**src/rtl/regbank_access_ctrl.sv**
```systemverilog
// regbank_access_ctrl
//   Initiator-side controller for a 32x32 register bank. It accepts one
//   operand-fetch / write-back request at a time from decode. For each request
//   it issues a one-cycle read strobe, captures the RS/RT data and offers the
//   operands to execute. If the request needs write-back, it then waits for
//   the result and issues a one-cycle write strobe to RD.
//
//   Handshakes: a transfer happens on a rising clock edge where valid and ready
//   are both high. A valid that the controller does not accept is not held
//   over. The controller keeps op_valid, op_a and op_b stable until op_ready
//   is seen. req_ready and wb_ready do not depend on the partner's valid.
//
//   Ports
//     clock, reset        rising-edge clock, synchronous active-high reset
//     req_*               decode request (rs, rt, rd, wb flag) with valid/ready
//     op_*                operands to execute with valid/ready
//     wb_*                write-back result from execute with valid/ready
//     rb_*                register bank addresses, strobes, write data, read data
//     retired_count       completed transactions, wraps at 2^CNT_WIDTH
//     fsm_state           current controller state, for observation only
//
//   Every output is a flop. The bank therefore sees strobes and addresses
//   with no combinational path from the request side.
module regbank_access_ctrl #(
  parameter int ZERO_REG_EN = 1,
  parameter int CNT_WIDTH   = 16
) (
  input  logic                 clock,
  input  logic                 reset,
  input  logic                 req_valid,
  output logic                 req_ready,
  input  logic [4:0]           req_rs,
  input  logic [4:0]           req_rt,
  input  logic [4:0]           req_rd,
  input  logic                 req_wb,
  output logic                 op_valid,
  input  logic                 op_ready,
  output logic [31:0]          op_a,
  output logic [31:0]          op_b,
  input  logic                 wb_valid,
  output logic                 wb_ready,
  input  logic [31:0]          wb_data,
  output logic [4:0]           rb_rs,
  output logic [4:0]           rb_rt,
  output logic [4:0]           rb_rd,
  output logic                 rb_read_reg,
  output logic                 rb_write_reg,
  output logic [31:0]          rb_write_data,
  input  logic [31:0]          rb_data_1,
  input  logic [31:0]          rb_data_2,
  output logic [CNT_WIDTH-1:0] retired_count,
  output logic [2:0]           fsm_state
);

  localparam bit ZERO_EN = (ZERO_REG_EN != 0);

  typedef enum logic [2:0] {
    IDLE    = 3'd0,
    READ    = 3'd1,
    DELIVER = 3'd2,
    WB_WAIT = 3'd3,
    WRITE   = 3'd4
  } state_t;

  state_t               state, state_nxt;
  logic                 wb_flag, wb_flag_nxt;
  logic                 req_ready_nxt;
  logic                 op_valid_nxt;
  logic [31:0]          op_a_nxt, op_b_nxt;
  logic                 wb_ready_nxt;
  logic [4:0]           rb_rs_nxt, rb_rt_nxt, rb_rd_nxt;
  logic                 rb_read_reg_nxt, rb_write_reg_nxt;
  logic [31:0]          rb_write_data_nxt;
  logic [CNT_WIDTH-1:0] retired_count_nxt;

  assign fsm_state = state;

  always_comb begin
    state_nxt         = state;
    wb_flag_nxt       = wb_flag;
    req_ready_nxt     = req_ready;
    op_valid_nxt      = op_valid;
    op_a_nxt          = op_a;
    op_b_nxt          = op_b;
    wb_ready_nxt      = wb_ready;
    rb_rs_nxt         = rb_rs;
    rb_rt_nxt         = rb_rt;
    rb_rd_nxt         = rb_rd;
    rb_read_reg_nxt   = 1'b0;
    rb_write_reg_nxt  = 1'b0;
    rb_write_data_nxt = rb_write_data;
    retired_count_nxt = retired_count;

    case (state)
      IDLE: begin
        if (req_valid) begin
          // Addresses are latched only here, so they stay stable for the whole transaction.
          rb_rs_nxt       = req_rs;
          rb_rt_nxt       = req_rt;
          rb_rd_nxt       = req_rd;
          wb_flag_nxt     = req_wb;
          req_ready_nxt   = 1'b0;
          rb_read_reg_nxt = 1'b1;
          state_nxt       = READ;
        end
      end

      READ: begin
        // The bank data belongs to the addresses presented during this strobe cycle.
        op_a_nxt     = (ZERO_EN && rb_rs == 5'd0) ? 32'd0 : rb_data_1;
        op_b_nxt     = (ZERO_EN && rb_rt == 5'd0) ? 32'd0 : rb_data_2;
        op_valid_nxt = 1'b1;
        state_nxt    = DELIVER;
      end

      DELIVER: begin
        if (op_ready) begin
          op_valid_nxt = 1'b0;
          if (wb_flag) begin
            wb_ready_nxt = 1'b1;
            state_nxt    = WB_WAIT;
          end else begin
            req_ready_nxt     = 1'b1;
            retired_count_nxt = retired_count + CNT_WIDTH'(1);
            state_nxt         = IDLE;
          end
        end
      end

      WB_WAIT: begin
        if (wb_valid) begin
          rb_write_data_nxt = wb_data;
          wb_ready_nxt      = 1'b0;
          if (ZERO_EN && rb_rd == 5'd0) begin
            // Register 0 is read-only. The result is dropped, but the transaction still retires.
            req_ready_nxt     = 1'b1;
            retired_count_nxt = retired_count + CNT_WIDTH'(1);
            state_nxt         = IDLE;
          end else begin
            rb_write_reg_nxt = 1'b1;
            state_nxt        = WRITE;
          end
        end
      end

      WRITE: begin
        req_ready_nxt     = 1'b1;
        retired_count_nxt = retired_count + CNT_WIDTH'(1);
        state_nxt         = IDLE;
      end

      default: begin
        req_ready_nxt = 1'b1;
        op_valid_nxt  = 1'b0;
        wb_ready_nxt  = 1'b0;
        state_nxt     = IDLE;
      end
    endcase
  end

  always_ff @(posedge clock) begin
    if (reset) begin
      state         <= IDLE;
      wb_flag       <= 1'b0;
      req_ready     <= 1'b1;
      op_valid      <= 1'b0;
      op_a          <= 32'd0;
      op_b          <= 32'd0;
      wb_ready      <= 1'b0;
      rb_rs         <= 5'd0;
      rb_rt         <= 5'd0;
      rb_rd         <= 5'd0;
      rb_read_reg   <= 1'b0;
      rb_write_reg  <= 1'b0;
      rb_write_data <= 32'd0;
      retired_count <= '0;
    end else begin
      state         <= state_nxt;
      wb_flag       <= wb_flag_nxt;
      req_ready     <= req_ready_nxt;
      op_valid      <= op_valid_nxt;
      op_a          <= op_a_nxt;
      op_b          <= op_b_nxt;
      wb_ready      <= wb_ready_nxt;
      rb_rs         <= rb_rs_nxt;
      rb_rt         <= rb_rt_nxt;
      rb_rd         <= rb_rd_nxt;
      rb_read_reg   <= rb_read_reg_nxt;
      rb_write_reg  <= rb_write_reg_nxt;
      rb_write_data <= rb_write_data_nxt;
      retired_count <= retired_count_nxt;
    end
  end

endmodule

```
**config.mk**
```make
export PLATFORM = asap7
export DESIGN_NAME = regbank_access_ctrl
export DESIGN_NICKNAME = d
export VERILOG_FILES = /design/src/rtl/regbank_access_ctrl.sv
export SDC_FILE = /design/constraint.sdc
export NUM_CORES = 1
export LEC_CHECK = 0
export ABC_AREA = 1
export CORE_MARGIN = 1
export CORE_UTILIZATION = 60
export CORNER = BC
export CTS_CLUSTER_DIAMETER = 8
export DETAILED_ROUTE_END_ITERATION = 8
export DONT_BUFFER_PORTS = 1
export PLACE_DENSITY = 0.78
export SYNTH_ARGS = -nofsm -noshare
export SYNTH_HDL_FRONTEND = slang
export SYNTH_SLANG_ARGS = --single-unit
```
**constraint.sdc**
```tcl
# times in ps, capacitances in fF
create_clock -name clock -period 360 [get_ports clock]
set_input_delay 0 -clock clock [delete_from_list [all_inputs] [get_ports clock]]
set_output_delay 0 -clock clock [all_outputs]
set_load 2 [all_outputs]
```
# After elaboration in Yosys (flattened, before gate mapping)
# Index checks and enable logic that the tools add are counted.
# word_totals
reg_bits	136
in_bits	117
output_inout_bits	135
wordCells	74
# op_classes
n_mux	27
add_sub_neg	1
n_reduce_logical	16
n_eq_ne	10
bitwise_logic	6
# ops
op	n
16-bit 2-to-1 mux	4
32-bit 2-to-1 mux	2
16-bit case mux with 3 select lines	1
16-bit by 1-bit adder with 16-bit output (second input constant)	1
5-bit zero test	3
3-bit 2-to-1 mux	4
2-bit != test (second input constant)	6
3-bit case mux with 4 select lines	1
1-bit 2-to-1 mux	11
3-bit OR reduction	3
3-bit by 2-bit == test with 1-bit output (second input constant)	2
1-bit NOT	6
1-bit case mux with 3 select lines	2
2-bit AND reduction	3
6-bit AND reduction	1
5-bit AND reduction	1
1-bit case mux with 4 select lines	1
4-bit AND reduction	1
3-bit by 1-bit == test with 1-bit output (second input constant)	1
3-bit == test (second input constant)	1
3-bit zero test	1
3-bit AND reduction	1
3-bit nonzero test	1
2-bit 2-to-1 mux	1
2-bit OR reduction	1

# Logic depth before layout (Yosys ltp)
# Gate-level depths: netlist of run 1.
# logic_depth
word_depth	4
depth_mapped	10
mapped_depth_nobuf	8

# Worst setup path after synthesis of run 1
# Ideal clock, no wire load.
# synth_path
path_kind	reg2reg
from	reg state[1], in the netlist fsm_state[1]
to	reg retired_count[11]
arrival_time_ps	183.5
n_path_buf	1
path_stages_with_launch	9
path_slack_ps	162.6
path_cell_list	DFFHQNx1 -> INVx2 -> NAND3x2 -> AOI21x1 -> NOR2x2 -> NAND2x2 -> BUFx12f -> NAND2x1 -> AOI21x1
# synth_via
elab_chain_len	3
elab_cells_between_ends	10
# synth_lines
item	line_no	rtl
from (decl)	65	state_t state, state_nxt;
from (signal assigned)	178	state <= state_nxt;
3-bit by 2-bit == test with 1-bit output or 3-bit == test (tied branches)	94	case (state)
2-bit != test (no source line) or 3-bit nonzero test (tied branches)	n/a	
5-bit AND reduction (no source line)	n/a	
to (signal assigned)	191	retired_count <= retired_count_nxt;
to (decl)	51	output logic [CNT_WIDTH-1:0] retired_count,
# Several ways; a longest one is shown, not always the timed one.
# A chain may end at the register's enable or synchronous reset.

# Worst setup path after layout of run 1
# layout_path
from	reg state[0], in the netlist fsm_state[0]
to	reg rb_write_data[30]
# layout_via
elab_chain_len	2
# layout_lines
item	line_no	rtl
3-bit by 2-bit == test with 1-bit output	94	
2-bit AND reduction (no source line)	n/a	
to (signal assigned)	190	rb_write_data <= rb_write_data_nxt;
to (decl)	48	output logic [31:0] rb_write_data,
# Every way passes these cells.

==> PnR_summary.wiki, run 1 <==
{| class="wikitable"
! Metric !! Value
|-
| VDD IR-drop max || 5.21 mV
|-
| Most used cell, CP || INVx1_ASAP7_75t_R
|-
| Registers with the highest flip-flop counts || op_a x32, op_b x32, rb_write_data x32
|-
| Post-synthesis simple-gate area fraction || 17.5%
|-
| Post-synthesis share of cell area spent on full adders, half adders and majority gates || 0%
|-
| Final-report setup violation count || 0
|-
| Antenna Violating Nets Remaining || 0
|-
| Number of endpoints with negative hold slack in the final report || 101
|-
| Worst-case register-to-register setup slack || 91 ps
|-
| Post-Synthesis Cell Area || 94.1 µm²
|-
| GPL Wtd Cong || 0.578
|-
| Number of standard-cell rows in the floorplan || 46
|-
| Syn-to-layout area delta || 33.4%
|-
| Global-route wire length before repair || 3260 µm
|-
| Class of the worst hold path || primary input to register
|-
| Kind of cell adding the most delay to the critical path || buffers and inverters
|-
| Top cell type's share of synthesized area || 42.1%
|-
| Cell type of the slowest stage on the worst timing path || DFFHQNx1_ASAP7_75t_R
|-
| Required time reported for the critical path endpoint || 416 ps
|-
| Wire per inst || 2.12 µm
|-
| Horizontal die dimension || 14.5 µm
|-
| Area of the die || 211 µm²
|-
| FMAX || 3.72 GHz
|-
| CORE AREA || 155 µm²
|-
| Number of clock sinks || 136
|-
| Starting Density || 60.7%
|-
| Final layout net count || 1,223
|-
| Number of instances in the placed design || 807
|-
| WHS Endpoint || rb_rt[2]
|-
| Setup tns final || 0 ps
|-
| Setup repair after global routing missed its margin || false
|-
| Max H-tree Level || 4
|-
| Hold Crit Depth || 3
|-
| Number of distinct standard cells referenced by the synthesized netlist || 27
|-
| Setup Crit Path Kind || register to register
|-
| Slew Viols, Final || 0
|-
| CTS Root Cell || BUFx4_ASAP7_75t_R
|-
| Total cell area at the placement stage || 93.3 µm²
|-
| Sequential cell area fraction in the yosys report || 42.1%
|-
| I/O pins || 252
|-
| Fraction of final layout cells with drive strength greater than 1 || 46.7%
|-
| Worst R2R Start || fsm_state[0]
|-
| Clock period minus final worst setup slack || 269 ps
|-
| All-layer global routing usage || 12.1%
|-
| HP Start || req_rt[2]
|-
| Failing checks || hold timing
|-
| Transition at the pin with the smallest max-transition slack || 244 ps
|-
| Total wirelength of the detailed-routed design || 2560 µm
|-
| Final cycle utilization of the critical path || 74.6%
|-
| Count of yosys warnings during synthesis || 1
|-
| Maximum fanout count along the critical path || 32
|-
| Ordered cell list for the critical path || INVx4 > NAND3x2 > INVx1 > NAND2x1 > INVx1 > OA21x2 > BUFx2
|-
| Max-cap violations || 0
|-
| Non-Filler Cell Area, Final || 126 µm²
|-
| Die Y || 14.5 µm
|-
| Detailed Route Iter0 Violations || 140
|-
| Global route overflow || 0
|-
| CP bufs+invs || 4
|-
| Most frequent cell after synthesis || INVx1_ASAP7_75t_R
|-
| Fin cells || 1,209
|-
| FF-to-FF End || rb_write_data[30]
|-
| Arrival time worst endpoint || 324 ps
|-
| Number of global-route vias before repair || 6,719
|-
| Gate count of the mapped netlist || 758
|-
| Number of I/O port buffers || 0
|-
| Maximum number of pins on one net before global-route repair || 79
|-
| Area share of xor/xnor cells in the synthesized design || 1.19%
|-
| Avg Cell Area, Syn || 0.124 µm²
|-
| Number of vias per cell after detailed routing || 6.75
|-
| End-of-flow core utilization || 81.0%
|-
| Number of remaining DRC errors || 0
|-
| Remaining max-slew budget at the tightest pin || 23.7%
|-
| Register bit count reported by yosys || 136
|-
| Number of buffers on the longest clock path || 2
|-
| Async S/R FF share, synth || 0%
|-
| Cells on worst reg2reg path || 7
|-
| Cts bufs inserted || 17
|-
| Run status || finished with violations
|-
| Element type at the critical path end || register
|-
| Detailed-route via count || 8,159
|-
| Power per unit of standard cell area || 15,100 nW/µm²
|-
| Top cell type by total area after synthesis || DFFHQNx1_ASAP7_75t_R
|-
| Launching element type of the critical path || register
|-
| Max Clock Skew || 7.13 ps
|-
| Delay contributed by the slowest stage of the critical path || 69 ps
|-
| CTS tree || done
|-
| Syn Nets || 875
|-
| Number of iterations in the first detailed-routing pass || 4
|-
| Post-Route Hold Slack || -31.3 ps
|-
| Leak || 76.3 nW
|-
| HPWL Detailed || 1370 µm
|-
| Number of antenna cells inserted || 0
|-
| Clock insertion delay at the later pin of the skew report || 64 ps
|-
| Dominant combinational cell family by area after synthesis || compound AO/OA/AOI/OAI gates
|-
| Cell types with the highest counts after synthesis || INVx1_ASAP7_75t_R (140), DFFHQNx1_ASAP7_75t_R (136), NAND2x1_ASAP7_75t_R (111)
|-
| Compound-cell area share of the yosys netlist || 27.7%
|-
| Clock transition at the register clock pins on the worst setup and hold paths after CTS || 12 ps
|-
| Cells taking the most area after synthesis || DFFHQNx1_ASAP7_75t_R (42%), AOI21x1_ASAP7_75t_R (11%), NAND2x1_ASAP7_75t_R (10%), OA21x2_ASAP7_75t_R (7.0%), INVx1_ASAP7_75t_R (6.5%)
|-
| Flip-flop cell with the highest count after synthesis || DFFHQNx1_ASAP7_75t_R
|}
[per-layer routing]
metal  part of all wire, %  wire length, µm  vias up  GRT usage (%)
M2                      29              738     4111           23.0
M4                      14              368      192           7.32
M6                       0                0        0              0
M5                     6.2              158        2           4.97
M3                      51             1300      781           24.2
M7                       0                0        -              0
M1                       -                -     3073              -
[power breakdown]
group          total [mW]  switching (mW)  internal (mW)
combinational       0.589           0.325          0.264
clock               0.575           0.246          0.329
sequential          0.732          0.0482          0.684
[tightest hold or removal path: stages]
cell and delay (ps):
BUFx2_ASAP7_75t_R 11, OA211x2_ASAP7_75t_R 20, BUFx2_ASAP7_75t_R 13
[layout by cell type, fill, tap and decap left out, types with 3 or more instances in the layout]
master,instances
NAND2x1_ASAP7_75t_R,111
INVx2_ASAP7_75t_R,6
BUFx10_ASAP7_75t_R,16
DFFHQNx1_ASAP7_75t_R,136
OA21x2_ASAP7_75t_R,65
BUFx2_ASAP7_75t_R,372
INVx5_ASAP7_75t_R,4
INVx3_ASAP7_75t_R,5
AOI21x1_ASAP7_75t_R,87
INVx1_ASAP7_75t_R,139
AND3x1_ASAP7_75t_R,7
OA211x2_ASAP7_75t_R,17
AO21x1_ASAP7_75t_R,67
NAND2x2_ASAP7_75t_R,4
NOR2x2_ASAP7_75t_R,3
OR5x1_ASAP7_75t_R,3
BUFx3_ASAP7_75t_R,6
NAND3x1_ASAP7_75t_R,7
AND2x2_ASAP7_75t_R,5
OAI21x1_ASAP7_75t_R,12
XOR2x2_ASAP7_75t_R,7
NOR2x1_ASAP7_75t_R,24
[cells by family after synthesis]
| family | after synthesis |
|---|---|
| xor gates and xnor gates | 7 |
| AOI/OAI and AO/OA | 248 |
| DFF | 136 |
| and+or+nand+nor | 169 |
| buffers and inverters | 198 |
[cell type report]
class | count | area, µm²
multi-input cells | 424 | 43.6
clock buffers | 21 | 4.07
inverters | 148 | 6.74
repair buffers | 379 | 27.8
well taps | 92 | 2.68
fillers | 533 | 29.4
clock inverters | 9 | 0.991
flip-flops and latches | 136 | 39.7
[how the worst max path moves through the flow]
stage | cells past startpoint | endpoint | from
2_1_floorplan | 8 | retired_count[11] | fsm_state[1]
3_3_place_gp | 8 | req_ready | fsm_state[0]
3_5_place_dp | 6 | rb_write_data[28] | fsm_state[0]
4_1_cts | 7 | req_ready | fsm_state[0]
5_1_grt | 7 | rb_write_data[22] | fsm_state[0]
6_report | 7 | rb_write_data[30] | fsm_state[0]
[per-stage QoR]
| stage | hold slack (ps) | setup slack, ps | total power [mW] |
|---|---|---|---|
| final | -31.3 | 91.3 | 1.90 |
| after global placement | 4.22 | 116 | 1.13 |
| after global routing | -33.5 | 85.2 | 1.94 |
| after CTS | -59.2 | 107 | 1.80 |
| after floorplan | 4.50 | 163 | 1.12 |
| after detailed placement | 3.37 | 110 | 1.14 |
[what timing repair did]
item,CTS,global route
resized for setup,0,0
endpoints found under the hold margin,131,117
hold buffers,170,202
setup buffers,0,0
setup endpoints to repair,0,0
Note: power is estimated with default switching activity, not from simulation.
==> inputs of run 2 (changes only) <==
- clock period: 360 -> 250 ps (I/O delays scaled with it)
==> PnR_summary.wiki, run 2 (synthesis results as in run 1) <==
{| class="wikitable"
! Metric !! Value
|-
| Run status || finished with violations
|-
| Failing checks || hold timing
|-
| Horizontal die dimension || 14.5 µm (unchanged)
|-
| Syn-to-layout area delta || 35.4%
|-
| Power per unit of standard cell area || 22,200 nW/µm² (+47%)
|-
| Routed length on M2 || 771 µm (+4.5%)
|-
| M4 global-route usage || 7.40% (+0.075 points)
|-
| Filler Cell Count || 524 (-1.7%)
|-
| Arrival time worst endpoint || 293 ps (-32 ps)
|-
| Post-Route Hold Slack || -28.8 ps (+2.54 ps)
|-
| Multi-input gate area || 43.6 µm² (unchanged)
|-
| Most common cell after layout, fill and taps aside || BUFx2_ASAP7_75t_R
|-
| Number of clock sinks || 136 (unchanged)
|-
| Setup Crit Path Kind || register to register
|-
| Remaining max-slew budget at the tightest pin || 22.4% (-1.3 points)
|-
| Cell type of the slowest stage on the worst timing path || DFFHQNx1_ASAP7_75t_R
|-
| Clock period minus final worst setup slack || 235 ps (-34.2 ps)
|-
| Pre-CTS setup slack || 17.5 ps (-92.9 ps)
|-
| Non-Filler Cell Area, Final || 127 µm² (+1.5%)
|-
| Final cycle utilization of the critical path || 93.8% (+19 points)
|-
| Cts bufs inserted || 17 (unchanged)
|-
| Sequential Area || 39.7 µm² (unchanged)
|-
| Number of remaining DRC errors || 0 (unchanged)
|-
| Kind of cell adding the most delay to the critical path || buffers and inverters
|-
| Max Clock Skew || 4.12 ps (-3.01 ps)
|-
| Slew Viols, Final || 0 (unchanged)
|-
| VDD IR-drop max || 8.81 mV (+69%)
|-
| All-layer global routing usage || 12.2% (+0.042 points)
|-
| DR WL M3 || 1400 µm (+7.9%)
|-
| Delay contributed by the slowest stage of the critical path || 64 ps (-6 ps)
|-
| Registers with the highest flip-flop counts || op_a x32, op_b x32, rb_write_data x32
|-
| Routing usage on M3 || 25.0% (+0.80 points)
|-
| Leak || 77.6 nW (+1.7%)
|-
| Number of endpoints with negative hold slack in the final report || 85 (-16%)
|-
| Wire per inst || 2.19 µm (+3.3%)
|-
| GRT Max-Usage Layer || M3
|-
| Worst setup path startpoint || fsm_state[2]
|-
| Die Y || 14.5 µm (unchanged)
|-
| GPL Wtd Cong || 0.571 (-1.2%)
|-
| Global route overflow || 0 (unchanged)
|-
| CTS tree || done
|-
| Number of buffers on the longest clock path || 2 (unchanged)
|-
| Number of gates given a new drive strength after cts || 0 (unchanged)
|-
| Number of standard-cell rows in the floorplan || 46 (unchanged)
|-
| CP bufs+invs || 4 (unchanged)
|-
| Clock insertion delay at the later pin of the skew report || 62 ps (-2 ps)
|-
| Setup tns final || 0 ps (unchanged)
|-
| HPWL Detailed || 1420 µm (+3.8%)
|-
| FMAX || 4.26 GHz (+15%)
|-
| Fraction of final layout cells with drive strength greater than 1 || 47.5% (+0.80 points)
|-
| Antenna Violating Nets Remaining || 0 (unchanged)
|-
| M4 routed WL || 362 µm (-1.6%)
|-
| Max H-tree Level || 4 (unchanged)
|-
| I/O pins || 252 (unchanged)
|-
| Number of vias per cell after detailed routing || 6.83 (+1.1%)
|-
| CORE AREA || 155 µm² (unchanged)
|-
| Final-report setup violation count || 0 (unchanged)
|-
| Maximum number of pins on one net before global-route repair || 80 (+1.3%)
|-
| Number of antenna cells inserted || 0 (unchanged)
|-
| Max-cap violations || 0 (unchanged)
|-
| Detailed-route via count || 8,368 (+2.6%)
|-
| HP Start || req_rd[0]
|-
| CTS Root Cell || BUFx4_ASAP7_75t_R
|-
| Number of global-route vias before repair || 6,921 (+3.0%)
|-
| Number of iterations in the first detailed-routing pass || 4 (unchanged)
|-
| Maximum fanout count along the critical path || 33 (+3.1%)
|-
| Final layout net count || 1,238 (+1.2%)
|-
| Required time reported for the critical path endpoint || 308 ps (-108 ps)
|-
| Setup repair after global routing missed its margin || false
|-
| Number of I/O port buffers || 0 (unchanged)
|-
| Total wirelength of the detailed-routed design || 2680 µm (+4.7%)
|-
| Launching element type of the critical path || register
|-
| Total cell area at the placement stage || 94.6 µm² (+1.4%)
|-
| Fraction of M2 tracks used by global routing || 22.2% (-0.81 points)
|-
| Top library cells by usage in the layout, fill and taps aside || BUFx2_ASAP7_75t_R (378), INVx1_ASAP7_75t_R (139), DFFHQNx1_ASAP7_75t_R (136)
|-
| Area of the die || 211 µm² (unchanged)
|-
| Ordered cell list for the critical path || NAND3x2 > INVx1 > NAND2x1 > BUFx3 > INVx1 > BUFx3 > OA21x2
|-
| Worst R2R Start || fsm_state[2]
|-
| Detailed Route Iter0 Violations || 150 (+7.1%)
|-
| Starting Density || 60.7% (unchanged)
|-
| Class of the worst hold path || primary input to register
|-
| Slack of the critical path || 15.5 ps (-75.8 ps)
|-
| Global-route wire length before repair || 3290 µm (+0.83%)
|-
| Transition at the pin with the smallest max-transition slack || 248 ps (+4.14 ps)
|-
| Clock transition at the register clock pins on the worst setup and hold paths after CTS || 13 ps (about the same)
|-
| Element type at the critical path end || register
|}
## run 2: layer usage
| layer | vias up | part of all wire (%) |
|---|---|---|
| M7 | - | 0.15 |
| M6 | 2 | 0 |
| M5 | 4 | 5.4 |
| M4 | 194 | 13 |
| M3 | 780 | 52 |
| M2 | 4282 | 29 |
| M1 | 3106 | - |
## run 2: timing repair
action                    CTS  global route
hold endpoints to repair  136           118
setup buffers               0             0
hold buffers              171           205
## run 2: area by class of cell
cell class / instances / area share [%]
clock buffers: 24 / 3.65
clock inverters: 8 / 0.538
well taps: 92 / 2.11
multi-input cells: 424 / 34.2
repair buffers: 394 / 23.1
inverters: 148 / 5.29
flip-flops and latches: 136 / 31.1
## run 2: path summary, 6_finish.rpt
path | endpoint | slack [ps] | cells after the start
worst max register to register | rb_write_data[3] | 15 | 7
worst min-delay path | rb_rd[0] | -29 | 3
worst max-delay path | rb_write_data[3] | 15 | 7
worst min register to register | wb_ready | 47 | 2
## run 2: through the flow
step	utilization, %	total power [mW]	std cells	hold slack (ps)
final	82.2	2.82	1226	-28.8
after detailed placement	61.1	1.65	818	4.35
after floorplan	-	1.61	758	4.50
after CTS	72.6	2.67	1021	-58.6
after global placement	61.1	1.64	818	2.62
after global routing	82.2	2.88	1226	-31.7
## run 2: power by group
part | internal [mW] | total, mW | switching, mW
combinational | 0.398 | 0.883 | 0.485
sequential | 0.985 | 1.05 | 0.0668
clock | 0.532 | 0.889 | 0.357
total | 1.92 | 2.82 | 0.909
## run 2: tightest hold or removal path: cells and delay by family
family | cells | cell delay, ps
buffers and inverters | 2 | 24
AO/OA/AOI/OAI | 1 | 21
==> inputs of run 3 (changes only) <==
- CORE_UTILIZATION: 60 -> 57
- SKIP_CTS_REPAIR_TIMING: not set -> 1
- clock period: 250 -> 200 ps (I/O delays scaled with it)
==> PnR_summary.wiki, run 3 (synthesis results as in run 1) <==
{| class="wikitable"
! Metric !! Value
|-
| Run status || finished with violations
|-
| Failing checks || hold timing, setup timing
|-
| Number of buffers on the longest clock path || 2 (unchanged)
|-
| Maximum fanout count along the critical path || 32 (-3.0%)
|-
| Horizontal die dimension || 14.8 µm (+2.2%)
|-
| Final-report setup violation count || 3 (+3)
|-
| Transition at the pin with the smallest max-transition slack || 142 ps (-106 ps)
|-
| Syn-to-layout area delta || 22.2%
|-
| Number of antenna cells inserted || 0 (unchanged)
|-
| Slack of the critical path || -3.86 ps (-19.4 ps)
|-
| Total wirelength of the detailed-routed design || 2140 µm (-20%)
|-
| FMAX || 4.91 GHz (+15%)
|-
| CTS Root Cell || BUFx4_ASAP7_75t_R
|-
| Area of the die || 220 µm² (+4.5%)
|-
| Number of endpoints with negative hold slack in the final report || 102 (+20%)
|-
| DR WL M3 || 1050 µm (-25%)
|-
| Number of instances in the placed design || 830 (+1.5%)
|-
| Class of the worst hold path || primary input to register
|-
| All-layer global routing usage || 10.4% (-1.8 points)
|-
| Cells on worst reg2reg path || 7 (unchanged)
|-
| Detailed Route Iter0 Violations || 200 (+33%)
|-
| Number of vias per cell after detailed routing || 6.80 (-0.30%)
|-
| Max-cap violations || 0 (unchanged)
|-
| Routed length on M2 || 695 µm (-9.9%)
|-
| Filler Cell Count || 715 (+36%)
|-
| Pre-CTS setup slack || 8.07 ps (-9.42 ps)
|-
| Global-route wire length before repair || 2970 µm (-9.5%)
|-
| Detailed-route via count || 7,043 (-16%)
|-
| Power per unit of standard cell area || 30,000 nW/µm² (+35%)
|-
| Worst-case register-to-register setup slack || -4 ps (-19 ps)
|-
| Post-Route Hold Slack || -46.4 ps (-17.6 ps)
|-
| Relative contribution of combinational cells to total power || 25.2% (-6.1 points)
|-
| I/O pins || 252 (unchanged)
|-
| Internal power consumption || 2.38 mW (+24%)
|-
| Fin cells || 1,035 (-16%)
|-
| Cts bufs inserted || 17 (unchanged)
|-
| Part of the total power dissipated in the clock network || 36.9% (+5.4 points)
|-
| Registers with the highest flip-flop counts || op_a x32, op_b x32, rb_write_data x32
|-
| Worst setup path startpoint || rb_rt[2]
|-
| Arrival time worst endpoint || 261 ps (-31 ps)
|-
| Fraction of final layout cells with drive strength greater than 1 || 36.9% (-11 points)
|-
| Wire per inst || 2.07 µm (-5.5%)
|-
| Setup Crit Path Kind || register to register
|-
| Most common cell after layout, fill and taps aside || BUFx2_ASAP7_75t_R
|-
| Antenna Violating Nets Remaining || 0 (unchanged)
|-
| Worst R2R Start || rb_rt[2]
|-
| Sequential power share || 37.8% (+0.5 points)
|-
| Element type at the critical path end || register
|-
| Non-Filler Cell Area, Final || 115 µm² (-9.7%)
|-
| Starting Density || 57.9% (-2.8 points)
|-
| M4 routed WL || 259 µm (-28%)
|-
| CTS tree || done
|-
| Launching element type of the critical path || register
|-
| Slew Viols, Final || 0 (unchanged)
|-
| Final layout net count || 1,046 (-16%)
|-
| HPWL Detailed || 1450 µm (+2.0%)
|-
| Max H-tree Level || 4 (unchanged)
|-
| VDD IR-drop max || 9.87 mV (+12%)
|-
| GPL Wtd Cong || 0.574 (+0.42%)
|-
| CORE AREA || 162 µm² (+4.8%)
|-
| Proportion of total power due to net switching || 31.1% (-1.1 points)
|-
| Number of clock sinks || 136 (unchanged)
|-
| Final cycle utilization of the critical path || 102% (+8.1 points)
|-
| Clock insertion delay at the later pin of the skew report || 62 ps (about the same)
|-
| Design Power || 3.45 mW (+22%)
|-
| FF-to-FF End || op_b[1]
|-
| Clock period minus final worst setup slack || 204 ps (-30.6 ps)
|-
| Total cell area at the placement stage || 95.6 µm² (+0.99%)
|-
| Number of remaining DRC errors || 0 (unchanged)
|-
| Leak || 70.5 nW (-9.1%)
|-
| Die Y || 14.8 µm (+2.2%)
|-
| Top library cells by usage in the layout, fill and taps aside || BUFx2_ASAP7_75t_R (172), INVx1_ASAP7_75t_R (139), DFFHQNx1_ASAP7_75t_R (136)
|-
| Maximum number of pins on one net before global-route repair || 80 (unchanged)
|-
| Number of global-route vias before repair || 6,083 (-12%)
|-
| Required time reported for the critical path endpoint || 257 ps (-51 ps)
|-
| Sw power || 1.07 mW (+18%)
|-
| Remaining max-slew budget at the tightest pin || 55.5% (+33 points)
|-
| Global route overflow || 0 (unchanged)
|-
| Number of standard-cell rows in the floorplan || 47 (+2.2%)
|-
| Clock transition at the register clock pins on the worst setup and hold paths after CTS || 13 ps (about the same)
|-
| Max Clock Skew || 4.43 ps (+0.307 ps)
|-
| Number of iterations in the first detailed-routing pass || 4 (unchanged)
|-
| Endpoint of the worst setup timing path || op_b[1]
|-
| Number of I/O port buffers || 0 (unchanged)
|}
==> run 3: worst max-delay path, stage by stage (launching register included) <==
cell                  delay [ps]
DFFHQNx1_ASAP7_75t_R          43
INVx1_ASAP7_75t_R             16
OR5x1_ASAP7_75t_R             38
BUFx6f_ASAP7_75t_R            21
NAND2x1_ASAP7_75t_R           18
BUFx2_ASAP7_75t_R             17
AOI21x1_ASAP7_75t_R            6
BUFx2_ASAP7_75t_R             16
==> run 3: cell type report <==
type	count	area [µm²]	share of cell area, %
Clock inverter	8	0.991	0.862
Inverter	148	6.74	5.86
Tap cell	94	2.74	2.38
Multi-Input combinational cell	424	43.6	37.9
Timing Repair Buffer	202	15.8	13.7
Sequential cell	136	39.7	34.5
Clock buffer	23	5.47	4.75
==> run 3: worst min path at each step <==
stage | from | to | slack [ps] | depth (start not counted)
CTS | rb_data_1[8] | op_a[8] | -62 | 2
detailed placement | rb_data_1[8] | op_a[8] | 5 | 2
global placement | rb_data_1[4] | op_a[4] | 5 | 2
floorplan | rb_data_2[10] | op_b[10] | 5 | 2
global route | rb_data_2[24] | op_b[24] | -49 | 3
finish | rb_data_1[9] | op_a[9] | -46 | 3
==> run 3: per-stage QoR <==
step	setup TNS, ps	util [%]
floorplan	0	-
global placement	0	58.8
detailed placement	0	58.8
CTS	0	62.8
global route	-10.3	70.8
finish	-5.00	70.8
==> run 3: routing by layer <==
metal  up-vias  track usage [%]  share of wire (%)
M7           -                0                  0
M6           0                0                  0
M5           0             5.49                6.5
M4         162             6.66                 12
M3         565             19.2                 49
M2        3596             20.0                 32
M1        2720                -                  -
==> run 3: power by group through the flow <==
stage	Sequential [mW]	Clock (mW)	Combinational [mW]
2_1_floorplan	1.32	0	0.684
3_3_place_gp	1.33	0	0.727
3_5_place_dp	1.33	0	0.739
4_1_cts	1.30	1.28	0.741
5_1_grt	1.31	1.31	0.906
6_report	1.30	1.27	0.870
